$ cat src/rtl/uart_tx_core.sv
// UART transmitter: start bit, DATA_BITS LSB-first, optional parity, STOP_BITS stop bits.
// Frames chain back-to-back when a byte is accepted in the last cycle of the final stop bit.
module uart_tx_core #(
   parameter int CLKS_PER_BIT = 868,
   parameter int DATA_BITS    = 8,
   parameter int PARITY_EN    = 0,
   parameter int PARITY_ODD   = 0,
   parameter int STOP_BITS    = 1
) (
   input  logic                 clk_i,
   input  logic                 rst_i,
   input  logic                 en_i,
   input  logic                 tx_data_valid_i,
   output logic                 tx_data_ready_o,
   input  logic [DATA_BITS-1:0] tx_data_i,
   output logic                 tx_busy_o,
   output logic                 tx_o
);

   localparam int BW = $clog2(CLKS_PER_BIT);
   localparam int IW = $clog2(DATA_BITS);

   typedef enum logic [2:0] {IDLE, START, DATA, PARITY, STOP} state_t;

   state_t               state;
   logic [BW-1:0]        baud;
   logic [IW-1:0]        idx;
   logic [DATA_BITS-1:0] shreg;
   logic                 par;

   logic baud_end;
   logic last_cycle;
   logic accept;

   assign baud_end   = (baud == BW'(CLKS_PER_BIT - 1));
   assign last_cycle = (state == STOP) && (idx == IW'(STOP_BITS - 1)) && baud_end;
   assign tx_data_ready_o = en_i && !rst_i && ((state == IDLE) || last_cycle);
   assign accept     = tx_data_valid_i && tx_data_ready_o;
   assign tx_busy_o  = (state != IDLE);

   always_ff @(posedge clk_i) begin
      if (rst_i) begin
         state <= IDLE;
         tx_o  <= 1'b1;
         baud  <= '0;
         idx   <= '0;
         shreg <= '0;
         par   <= 1'b0;
      end else if (accept) begin
         // Capture here so the source may change the byte on the very next cycle.
         state <= START;
         tx_o  <= 1'b0;
         baud  <= '0;
         idx   <= '0;
         shreg <= tx_data_i;
         par   <= (^tx_data_i) ^ 1'(PARITY_ODD);
      end else if (state == IDLE) begin
         tx_o <= 1'b1;
         baud <= '0;
         idx  <= '0;
      end else if (!baud_end) begin
         baud <= baud + BW'(1);
      end else begin
         baud <= '0;
         case (state)
            START: begin
               state <= DATA;
               tx_o  <= shreg[0];
               idx   <= '0;
            end
            DATA: begin
               shreg <= shreg >> 1;
               if (idx == IW'(DATA_BITS - 1)) begin
                  idx <= '0;
                  if (PARITY_EN != 0) begin
                     state <= PARITY;
                     tx_o  <= par;
                  end else begin
                     state <= STOP;
                     tx_o  <= 1'b1;
                  end
               end else begin
                  idx  <= idx + IW'(1);
                  tx_o <= shreg[1];
               end
            end
            PARITY: begin
               state <= STOP;
               tx_o  <= 1'b1;
               idx   <= '0;
            end
            STOP: begin
               tx_o <= 1'b1;
               if (idx == IW'(STOP_BITS - 1)) begin
                  state <= IDLE;
                  idx   <= '0;
               end else begin
                  idx <= idx + IW'(1);
               end
            end
            default: begin
               state <= IDLE;
               tx_o  <= 1'b1;
            end
         endcase
      end
   end

endmodule

$ cat config.mk
export PLATFORM = asap7
export DESIGN_NAME = uart_tx_core
export DESIGN_NICKNAME = d
export VERILOG_FILES = /design/src/rtl/uart_tx_core.sv
export SDC_FILE = /design/constraint.sdc
export NUM_CORES = 1
export LEC_CHECK = 0
export BUFFER_PORTS_ARGS = -buffer_cell BUFx2_ASAP7_75t_R
export CORE_ASPECT_RATIO = 2
export CORE_MARGIN = 3
export CORE_UTILIZATION = 45
export CORNER = BC
export CTS_CLUSTER_SIZE = 30
export DETAILED_ROUTE_END_ITERATION = 12
export MAX_ROUTING_LAYER = M5
export PLACE_DENSITY = 0.65
export SYNTH_ARGS = -nofsm -noshare
export SYNTH_HDL_FRONTEND = slang
export SYNTH_SLANG_ARGS = --single-unit
$ cat constraint.sdc
# times in ps, capacitances in fF
create_clock -name clk_i -period 250 [get_ports clk_i]
set_input_delay 0 -clock clk_i [delete_from_list [all_inputs] [get_ports clk_i]]
set_output_delay 0 -clock clk_i [all_outputs]
set_load 5 [all_outputs]
==> results.sh, run 1 <==
export IMPL_unrepaired_setup_endpoints_after_global_routing="false"
export IMPL_grt_first_pass_wirelength_um=697
export IMPL_power_density_cell_area_mw_per_mm2=12400
export IMPL_final_core_utilization=0.584
export IMPL_power_frac_comb=0.117
export IMPL_route_final_wire_length_um=431
export IMPL_run_status="completed"
export IMPL_first_iter_violations=22
export IMPL_post_drt_wl_per_cell_um=1.66
export IMPL_synthCells=154
export IMPL_cts_h_tree_lvls=1
export IMPL_final_cell_count_no_fill=259
export IMPL_clk_pin_slew_ps=33
export IMPL_fp_coreArea_um2=43.6
export IMPL_post_layout_total_power_mw=0.315
export IMPL_dr_wl_m3_um=240
export IMPL_max_vdd_ir_drop_uv=8360
export IMPL_final_setup_tns_ps=0
export IMPL_routabilityCongestion=0.531
export IMPL_timing_final_setup_violations=0
export IMPL_drt_antenna_violating_nets=0
export IMPL_cts_buffer_depth=2
export IMPL_timing_final_ws_setup_ps=5.32
export IMPL_max_stage_delay_ps=52
export IMPL_synth_warnings=1
export IMPL_netSwitchingFraction=0.226
export IMPL_grt_pass1_vias=1524
export IMPL_grt_start_max_net_pins=16
export IMPL_area_growth_pct=23.9
export IMPL_hpwl_um=327
export IMPL_global_route_usage_total=0.0411
export IMPL_drc=0
export IMPL_dp_worst_setup_slack_ps=36.2
export IMPL_cts_root_buf="BUFx2"
export IMPL_io_buffer_count=14
export IMPL_timing_critical_path_slowest_stage_cell="DFFHQNx2"
export IMPL_min_delay_path_class="in2reg"
export IMPL_regArea_um2=7.32
export IMPL_synthTopCellsByArea="DFFHQNx1 (35%), AND3x1 (7.7%), AOI211x1 (6.0%)"
export IMPL_worst_skew_pair_late_latency_ps=38
export IMPL_final_period_utilization=0.979
export IMPL_timing_final_max_slew_violations=0
export IMPL_cp_start_kind="flop"
export IMPL_worstMarginPinSlew_ps=74.9
export IMPL_floorplan_rows=34
export IMPL_cp_cell_sequence="OR4x2 > NOR3x2 > AO21x1 > BUFx3 > OA211x2 > BUFx2"
export IMPL_start_util=0.472
export IMPL_die_w_um=10.8
export IMPL_drt_pass1_iter_count=3
export IMPL_y_dimension_of_the_die_um=15.6
export IMPL_static_leakage_power_nw=14.8
export IMPL_crit_arrival_ps=245
export IMPL_cts_buffers_inserted=3
export IMPL_synth_top_cell_area_share=0.354
export IMPL_p_int_mw=0.244
export IMPL_clock_tree_from_tritoncts="built"
export IMPL_die_area_um2=168
export IMPL_pwr_share_seq=0.502
export IMPL_synth_largest_area_cell="DFFHQNx1"
export IMPL_ys_ff_latch=25
export IMPL_m4_length_um=27
export IMPL_clock_power_share=0.381
export IMPL_synthesis_nets=166
export IMPL_vias_per_instance=5.82
export IMPL_timing_clock_skew_ps=3.12
export IMPL_dp_cells=230
export IMPL_netlist_area_um2=20.6
export IMPL_max_freq_ghz=4.09
export IMPL_max_slew_margin=0.766
export IMPL_design_portCount=15
export IMPL_fraction_of_layout_instances_using_a_drive_strength_above_1=0.387
export IMPL_synthesis_area_per_instance_um2=0.134
export IMPL_layout_nets=204
export IMPL_filler_cell_count=247
export IMPL_finalHoldViolations=0
export IMPL_multi_input_area_um2=11.9
export IMPL_wl_m2_um=139
export IMPL_netlist_cell_type_count=34
export IMPL_required_ps=250
export IMPL_synth_sequential_area_ratio=0.354
export IMPL_insertedDiodeCount=0
export IMPL_path_class="reg2out"
export IMPL_dr_total_vias=1508
export IMPL_grt_overflow=0
export IMPL_power_net_switching_mw=0.0714
export IMPL_finalCriticalPeriod_ps=245
export IMPL_critPathMaxFanout=12
export IMPL_cp_end_kind="output pin"
export IMPL_max_cap_viol_count=0
export IMPL_clock_sinks=25
==> cells by family after synthesis <==
| family | Yosys count | share of synthesized area |
|---|---|---|
| AND/OR/NAND/NOR | 76 | 0.373 |
| AO/OA/AOI/OAI | 29 | 0.172 |
| XOR/XNOR | 4 | 0.0319 |
| flip-flops | 25 | 0.354 |
| buffers and inverters | 20 | 0.0680 |
==> area by class of cell <==
class                           count  share of cell area
Clock buffer                        4              0.0257
Inverter                           11              0.0195
Multi-Input combinational cell    109               0.466
Sequential cell                    25               0.287
Tap cell                           68              0.0778
Timing Repair Buffer               42               0.124
==> path summary, 6_finish.rpt <==
kind	start	to	slack (ps)	cells after the start
max reg2reg	baud[0]	shreg[5]	35	7
max	baud[0]	tx_data_ready_o	5	6
min	tx_data_i[4]	shreg[4]	4	5
min reg2reg	tx_o	tx_o	49	2
==> worst max-delay path: cells and delay by family (launching register included) <==
| kind | cells | cell delay (ps) |
|---|---|---|
| simple gates | 2 | 59 |
| flops | 1 | 52 |
| compound gates | 2 | 46 |
| buf+inv | 2 | 44 |
==> flip-flops by register name, summed over array words and instances (netlist names) <==
signal,cells
tx_o,1
baud,10
shreg,8
idx,3
state,3
==> what timing repair did <==
item / in CTS / in global routing
setup buffers: 0 / 3
cloned: 0 / 0
hold buffers: 22 / 0
gates resized for setup: 1 / 1
endpoints found under the setup margin: 1 / 1
hold endpoints to repair: 12 / 0
==> power by group through the flow <==
stage	Clock (mW)	Sequential (mW)	Combinational, mW
after floorplan	0	0.164	0.0225
after global placement	0	0.164	0.0295
after detailed placement	0	0.164	0.0297
after CTS	0.121	0.158	0.0367
after global routing	0.124	0.158	0.0388
final	0.120	0.158	0.0370
==> layer usage <==
layer  global-route usage  vias up  part of all wire
M7                      -        -                 0
M6                      -        0                 0
M5                 0.0163        0             0.056
M4                 0.0103       11             0.063
M3                 0.0695       54              0.56
M2                 0.0559      811              0.32
M1                      -      632                 -
==> stage by stage <==
| stage | area (µm²) | hold slack, ps |
|---|---|---|
| after CTS | 25.2 | 3.02 |
| after detailed placement | 22.9 | 15.5 |
| final | 25.5 | 4.31 |
| after global placement | 22.9 | 14.9 |
| after floorplan | 20.6 | 1.29 |
| after global routing | 25.5 | 4.25 |
==> layout by cell type (no fill, tap or decap), types with 3 or more instances in the layout <==
master	n
AND2x2	6
AND3x1	18
AND4x1	6
AND5x1	6
AO21x1	11
AOI211x1	7
BUFx2	39
BUFx3	6
DFFHQNx1	23
INVx1	10
NAND2x1	13
NOR2x1	4
OA211x2	5
OAI21x1	3
OR2x2	3
OR3x1	7
OR4x1	4
==> cells in the mapped netlist <==
library cell	n
DFFHQNx1	25
AND3x1	18
NAND2x1	13
AO21x1	11
INVx1	10
AOI211x1	7
OR3x1	7
AND2x2	6
AND4x1	6
AND5x1	6
OA211x2	5
BUFx3	4
NOR2x1	4
OR4x1	4
OAI21x1	3
OR2x2	3
AND4x2	2
BUFx2	2
BUFx6f	2
XOR2x2	2
AND3x2	1
AND5x2	1
AO21x2	1
AOI21x1	1
AOI221x1	1
BUFx5	1
INVx2	1
NAND3x1	1
NOR2x2	1
NOR3x1	1
NOR3x2	1
OR4x2	1
XNOR2x1	1
XNOR2x2	1
(Power assumes the default switching activity.)
==> inputs of run 2 (changes only) <==
--- a/config.mk
+++ b/config.mk
@@ -5,6 +5,7 @@
 export SDC_FILE = /design/constraint.sdc
 export NUM_CORES = 1
 export LEC_CHECK = 0
+export ABC_AREA = 1
 export BUFFER_PORTS_ARGS = -buffer_cell BUFx2_ASAP7_75t_R
 export CORE_ASPECT_RATIO = 2
 export CORE_MARGIN = 3
@@ -13,7 +14,6 @@
 export CTS_CLUSTER_SIZE = 30
 export DETAILED_ROUTE_END_ITERATION = 12
 export MAX_ROUTING_LAYER = M5
-export PLACE_DENSITY = 0.65
 export SYNTH_ARGS = -nofsm -noshare
 export SYNTH_HDL_FRONTEND = slang
 export SYNTH_SLANG_ARGS = --single-unit
==> constraint.sdc (replaced) <==
# times in ps, capacitances in fF
create_clock -name clk_i -period 250 [get_ports clk_i]
set_input_delay 0 -clock clk_i [delete_from_list [all_inputs] [get_ports clk_i]]
set_output_delay 0 -clock clk_i [all_outputs]
set_load 10 [all_outputs]
==> run 2 against run 1 <==
Non-clock buffer count fell by 1. Setup slack improved by 17 ps. Maximum frequency rose by 7.6%. Synthesized cell count rose by 27%. Wire length rose by 2.6%. Critical path type is now reg2reg. Final area rose by 13%. Critical path depth rose by 3. Power rose by 4.0%. Final cell count rose by 19%. Area after synthesis rose by 16%. Worst hold slack got worse by 0.45 ps. Combinational power rose by 32%.
==> results.sh, run 2 <==
export IMPL_max_cap_viol_count=0
export IMPL_floorplan_rows=37
export IMPL_timing_clock_skew_ps=4.28
export IMPL_clock_tree_from_tritoncts="built"
export IMPL_max_freq_ghz=4.40
export IMPL_most_common_layout_cells="BUFx2 (42), INVx1 (34), NAND2x1 (28)"
export IMPL_leading_cell_types_by_count_after_synthesis="INVx1 (34), NAND2x1 (28), DFFHQNx1 (25)"
export IMPL_final_common_cell="BUFx2"
export IMPL_y_dimension_of_the_die_um=16.3
export IMPL_insertedDiodeCount=0
export IMPL_drc=0
export IMPL_fp_coreArea_um2=50.7
export IMPL_die_w_um=11.1
export IMPL_grt_util_m3=0.0713
export IMPL_clk_pin_slew_ps=36
export IMPL_layout_nets=248
export IMPL_drt_pass1_iter_count=2
export IMPL_wl_m2_um=132
export IMPL_die_area_um2=182
export IMPL_synthCells=196
export IMPL_grtUsagem4=0.0144
export IMPL_dr_total_vias=1622
export IMPL_fraction_of_layout_instances_using_a_drive_strength_above_1=0.306
export IMPL_yosys_most_used_dff="DFFHQNx1"
export IMPL_grt_first_pass_wirelength_um=737
export IMPL_required_ps=290
export IMPL_finalHoldViolations=0
export IMPL_synth_warnings=1
export IMPL_final_cell_count_no_fill=309
export IMPL_cts_h_tree_lvls=1
export IMPL_rr_worst_depth=9
export IMPL_m4_length_um=41
export IMPL_synthTopCellsByArea="DFFHQNx1 (31%), NAND3x1 (13%), NAND2x1 (10%)"
export IMPL_route_final_wire_length_um=442
export IMPL_design_portCount=15
export IMPL_layout_top_registers="baud: 10 flops, shreg: 8 flops"
export IMPL_global_route_usage_total=0.0407
export IMPL_grtUsagem2=0.0502
export IMPL_start_util=0.470
export IMPL_rr_startpoint="baud[0]"
export IMPL_crit_arrival_ps=268
export IMPL_ys_ff_latch=25
export IMPL_largest_register="baud"
export IMPL_power_density_cell_area_mw_per_mm2=11400
export IMPL_first_iter_violations=36
export IMPL_post_cts_setup_buffer_count=0
export IMPL_filler_cell_count=279
export IMPL_io_buffer_count=14
export IMPL_synth_largest_area_cell="DFFHQNx1"
export IMPL_worst_skew_pair_late_latency_ps=40
export IMPL_grt_pass1_vias=1643
export IMPL_dr_wl_m3_um=247
export IMPL_postSynth_asyncResetShare=0
export IMPL_hpwl_um=357
export IMPL_largest_register_ff_count=10
export IMPL_netlist_cell_type_count=23
export IMPL_r2r_setup_slk_ps=23
export IMPL_area_growth_pct=20.9
export IMPL_dp_cells=280
export IMPL_grt_busiest_layer="M3"
export IMPL_run_status="completed"
export IMPL_netlist_area_um2=23.8
export IMPL_cp_start_kind="flop"
export IMPL_min_delay_path_class="in2reg"
export IMPL_rr_endpoint="shreg[3]"
export IMPL_timing_final_max_slew_violations=0
export IMPL_synth_top_cell_area_share=0.306
export IMPL_drt_antenna_violating_nets=0
export IMPL_cts_root_buf="BUFx2"
export IMPL_setup_worst_path_start="baud[0]"
export IMPL_static_leakage_power_nw=17.3
export IMPL_max_slew_margin=0.816
export IMPL_routabilityCongestion=0.507
export IMPL_cts_buffer_depth=2
export IMPL_finalCriticalPeriod_ps=227
export IMPL_post_drt_wl_per_cell_um=1.43
export IMPL_cts_buffers_inserted=3
export IMPL_final_period_utilization=0.909
export IMPL_synthesis_nets=208
export IMPL_critPathMaxFanout=11
export IMPL_max_vdd_ir_drop_uv=6060
export IMPL_final_setup_tns_ps=0
export IMPL_critical_path_endpoint="shreg[3]"
export IMPL_cp_end_kind="flop"
export IMPL_clock_sinks=25
export IMPL_synth_most_common_cell="INVx1"
export IMPL_grt_overflow=0
export IMPL_worstMarginPinSlew_ps=58.8
export IMPL_synthesis_area_per_instance_um2=0.122
export IMPL_vias_per_instance=5.25
export IMPL_path_class="reg2reg"
export IMPL_timing_final_setup_violations=0
export IMPL_grt_start_max_net_pins=16
export IMPL_synth_sequential_area_ratio=0.306
export IMPL_unrepaired_setup_endpoints_after_global_routing="false"
run 2: cell types whose count changed after synthesis, moves of 9 or more:
cell,delta
AND3x1,-10
AOI21x1,+9
INVx1,+24
NAND2x1,+15
NAND3x1,+18
NOR2x1,+17
OA21x2,+10
run 2: worst max-delay path: stages, from the launching register on:
cell      delay, ps
DFFHQNx1         53
NOR2x2           19
NAND3x1          30
OAI21x1          23
NAND3x2          28
BUFx6f           25
NAND2x1          10
NAND2x1          12
AOI21x1           7
BUFx2            15
run 2: worst min-delay path by stage:
stage | cells after the start | start | slack, ps | endpoint
finish | 4 | tx_data_valid_i | 4 | shreg[0]
global route | 5 | tx_data_valid_i | 3 | shreg[6]
CTS | 4 | tx_data_valid_i | 3 | shreg[0]
detailed placement | 3 | tx_data_i[7] | 19 | shreg[7]
global placement | 3 | tx_data_i[7] | 19 | shreg[7]
floorplan | 2 | tx_data_i[7] | 5 | shreg[7]
run 2: power by group:
part,switching (mW),total [mW],internal (mW)
sequential,0.00277,0.157,0.155
clock,0.0519,0.122,0.0699
combinational,0.0283,0.0487,0.0204
run 2: repair_timing:
action	CTS	global route
gates resized for setup	0	0
hold endpoints to repair	9	0
hold buffers	25	0
run 2: cells by family (layout without fill, tap and decap cells):
kind of cell	count (synthesis)	in the layout	share of synthesized area
and+or+nand+nor	95	95	0.432
buffers and inverters	42	81	0.106
AOI/OAI and AO/OA	32	32	0.143
DFF	25	25	0.306
xor gates and xnor gates	2	2	0.0135
run 2: routing by layer:
layer | vias up | part of all wire
M7 | - | 0
M6 | 0 | 0
M5 | 0 | 0.048
M4 | 10 | 0.093
M3 | 55 | 0.56
M2 | 860 | 0.30
M1 | 697 | -
run 2: cell type report:
class                   count  area, µm²  share of cell area
inverters                  36       1.60              0.0557
flip-flops and latches     25       7.29               0.253
well taps                  74       2.16              0.0749
multi-input cells         129       14.0               0.487
clock buffers               4      0.656              0.0228
repair buffers             41       3.08               0.107
run 2: through the flow:
step | hold slack, ps | area, µm² | util | setup slack [ps] | total power [mW]
2_1_floorplan | 5.03 | 23.8 | - | 45.8 | 0.200
3_3_place_gp | 19.0 | 26.3 | 0.519 | 37.0 | 0.204
3_5_place_dp | 19.3 | 26.3 | 0.519 | 35.2 | 0.205
4_1_cts | 3.17 | 28.8 | 0.568 | 24.6 | 0.328
5_1_grt | 3.06 | 28.8 | 0.568 | 11.8 | 0.336
6_report | 3.86 | 28.8 | 0.568 | 22.7 | 0.328
==> inputs of run 3 (changes only) <==
--- a/config.mk
+++ b/config.mk
@@ -8,7 +8,6 @@
 export ABC_AREA = 1
 export BUFFER_PORTS_ARGS = -buffer_cell BUFx2_ASAP7_75t_R
 export CORE_ASPECT_RATIO = 2
-export CORE_MARGIN = 3
 export CORE_UTILIZATION = 45
 export CORNER = BC
 export CTS_CLUSTER_SIZE = 30
==> run 3 against run 2 <==
Clock skew is 0.98 ps higher. Final area is 0.51% lower. Largest cell class unchanged. First-iteration DRC count is 53% lower. Setup slack worse by 5.7 ps. Power is 0.53% lower. Combinational power hardly changed.
==> results.sh, run 3 (synthesized netlist as in run 2, its figures left out) <==
export IMPL_run_status="completed"
export IMPL_p_int_mw=0.245
export IMPL_crit_arrival_ps=273
export IMPL_finalCriticalPeriod_ps=233
export IMPL_grt_pass1_vias=1708
export IMPL_fp_coreArea_um2=50.7
export IMPL_final_common_cell="BUFx2"
export IMPL_io_buffer_count=14
export IMPL_y_dimension_of_the_die_um=12.3
export IMPL_power_frac_comb=0.150
export IMPL_worstMarginPinSlew_ps=90.5
export IMPL_insertedDiodeCount=0
export IMPL_min_delay_path_class="in2reg"
export IMPL_cts_h_tree_lvls=1
export IMPL_cp_end_kind="flop"
export IMPL_clock_power_share=0.369
export IMPL_floorplan_rows=37
export IMPL_cts_buffer_depth=2
export IMPL_vias_per_instance=5.19
export IMPL_top_layer_used="M5"
export IMPL_clock_sinks=25
export IMPL_post_drt_wl_per_cell_um=1.34
export IMPL_wl_m2_um=132
export IMPL_largest_register="baud"
export IMPL_grt_overflow=0
export IMPL_grt_start_max_net_pins=16
export IMPL_worst_skew_pair_late_latency_ps=40
export IMPL_most_common_layout_cells="BUFx2 (40), INVx1 (34), NAND2x1 (28)"
export IMPL_layout_top_registers="baud: 10 flops, shreg: 8 flops"
export IMPL_design_portCount=15
export IMPL_global_route_usage_total=0.0800
export IMPL_path_class="reg2reg"
export IMPL_cts_root_buf="BUFx2"
export IMPL_max_freq_ghz=4.29
export IMPL_route_final_wire_length_um=412
export IMPL_post_layout_total_power_mw=0.326
export IMPL_netSwitchingFraction=0.249
export IMPL_clock_tree_from_tritoncts="built"
export IMPL_pwr_share_seq=0.481
export IMPL_clk_pin_slew_ps=37
export IMPL_area_growth_pct=20.2
export IMPL_max_slew_margin=0.717
export IMPL_m4_length_um=18
export IMPL_cp_start_kind="flop"
export IMPL_timing_final_setup_violations=0
export IMPL_dr_total_vias=1594
export IMPL_routabilityCongestion=0.544
export IMPL_power_net_switching_mw=0.0813
export IMPL_grt_first_pass_wirelength_um=695
export IMPL_layout_nets=246
export IMPL_fraction_of_layout_instances_using_a_drive_strength_above_1=0.300
export IMPL_drt_antenna_violating_nets=0
export IMPL_drc=0
export IMPL_max_vdd_ir_drop_uv=8960
export IMPL_first_iter_violations=17
export IMPL_max_cap_viol_count=0
export IMPL_die_w_um=7.15
export IMPL_hold_worst_slack_ps=0.525
export IMPL_hpwl_um=325
export IMPL_drt_pass1_iter_count=2
export IMPL_static_leakage_power_nw=17.2
export IMPL_power_density_cell_area_mw_per_mm2=11400
export IMPL_timing_clock_skew_ps=5.26
export IMPL_dr_wl_m3_um=254
export IMPL_timing_final_max_slew_violations=0
export IMPL_required_ps=290
export IMPL_largest_register_ff_count=10
export IMPL_critPathMaxFanout=11
export IMPL_final_period_utilization=0.932
export IMPL_die_area_um2=87.8
export IMPL_start_util=0.470
export IMPL_final_setup_tns_ps=0
export IMPL_finalHoldViolations=0
export IMPL_unrepaired_setup_endpoints_after_global_routing="false"
export IMPL_cts_buffers_inserted=3
==> run 3: cell count changes in the layout (fill, tap and decap cells not counted) <==
cell   previous run  this run
BUFx2            42        40
==> run 3: what timing repair did <==
item                                   4_1_cts  5_1_grt
setup buffers                                0        0
endpoints found under the hold margin        8        0
resized for setup                            0        0
hold buffers                                23        0
==> run 3: final timing paths <==
| kind | end | cells after the start | startpoint | slack (ps) |
|---|---|---|---|---|
| max | shreg[7] | 9 | baud[0] | 17 |
| max reg2reg | shreg[7] | 9 | baud[0] | 17 |
| min reg2reg | baud[2] | 1 | baud[2] | 47 |
| min | shreg[4] | 6 | tx_data_i[4] | 0.5 |
==> run 3: worst max-delay path, stage by stage (launching register included) <==
cell and delay [ps]:
DFFHQNx1 53, NOR2x2 19, NAND3x1 30, OAI21x1 23
NAND3x2 33, INVx1 22, NAND2x1 11, BUFx2 15
AOI21x1 7, BUFx2 14
==> run 3: per-layer routing <==
metal | global-route usage | up-vias
M1 | - | 693
M2 | 0.104 | 845
M3 | 0.159 | 47
M4 | 0.0115 | 9
M5 | 0.0154 | 0
M6 | - | 0
M7 | - | -
==> run 3: stage by stage <==
stage / util / instance area [µm²] / worst slack [ps] / cells
CTS: 0.565 / 28.7 / 20.5 / 307
global placement: 0.519 / 26.3 / 32.4 / 280
detailed placement: 0.519 / 26.3 / 30.9 / 280
floorplan: - / 23.8 / 45.8 / 196
global route: 0.565 / 28.7 / 8.54 / 307
finish: 0.565 / 28.7 / 17.0 / 307
==> run 3: area by class of cell <==
type	instances	area, µm²
fill	287	22.0
multi-input combinational	129	14.0
sequential	25	7.29
timing repair buffer	39	2.93
tap	74	2.16
inverter	36	1.60
clock buffer	4	0.656
==> run 3: power by group through the flow <==
stage                     Combinational [mW]  Sequential (mW)  Clock [mW]
after CTS                             0.0490            0.157       0.121
after detailed placement              0.0421            0.163           0
after global placement                0.0418            0.163           0
after global routing                  0.0512            0.157       0.125
after floorplan                       0.0370            0.163           0
final                                 0.0489            0.157       0.120
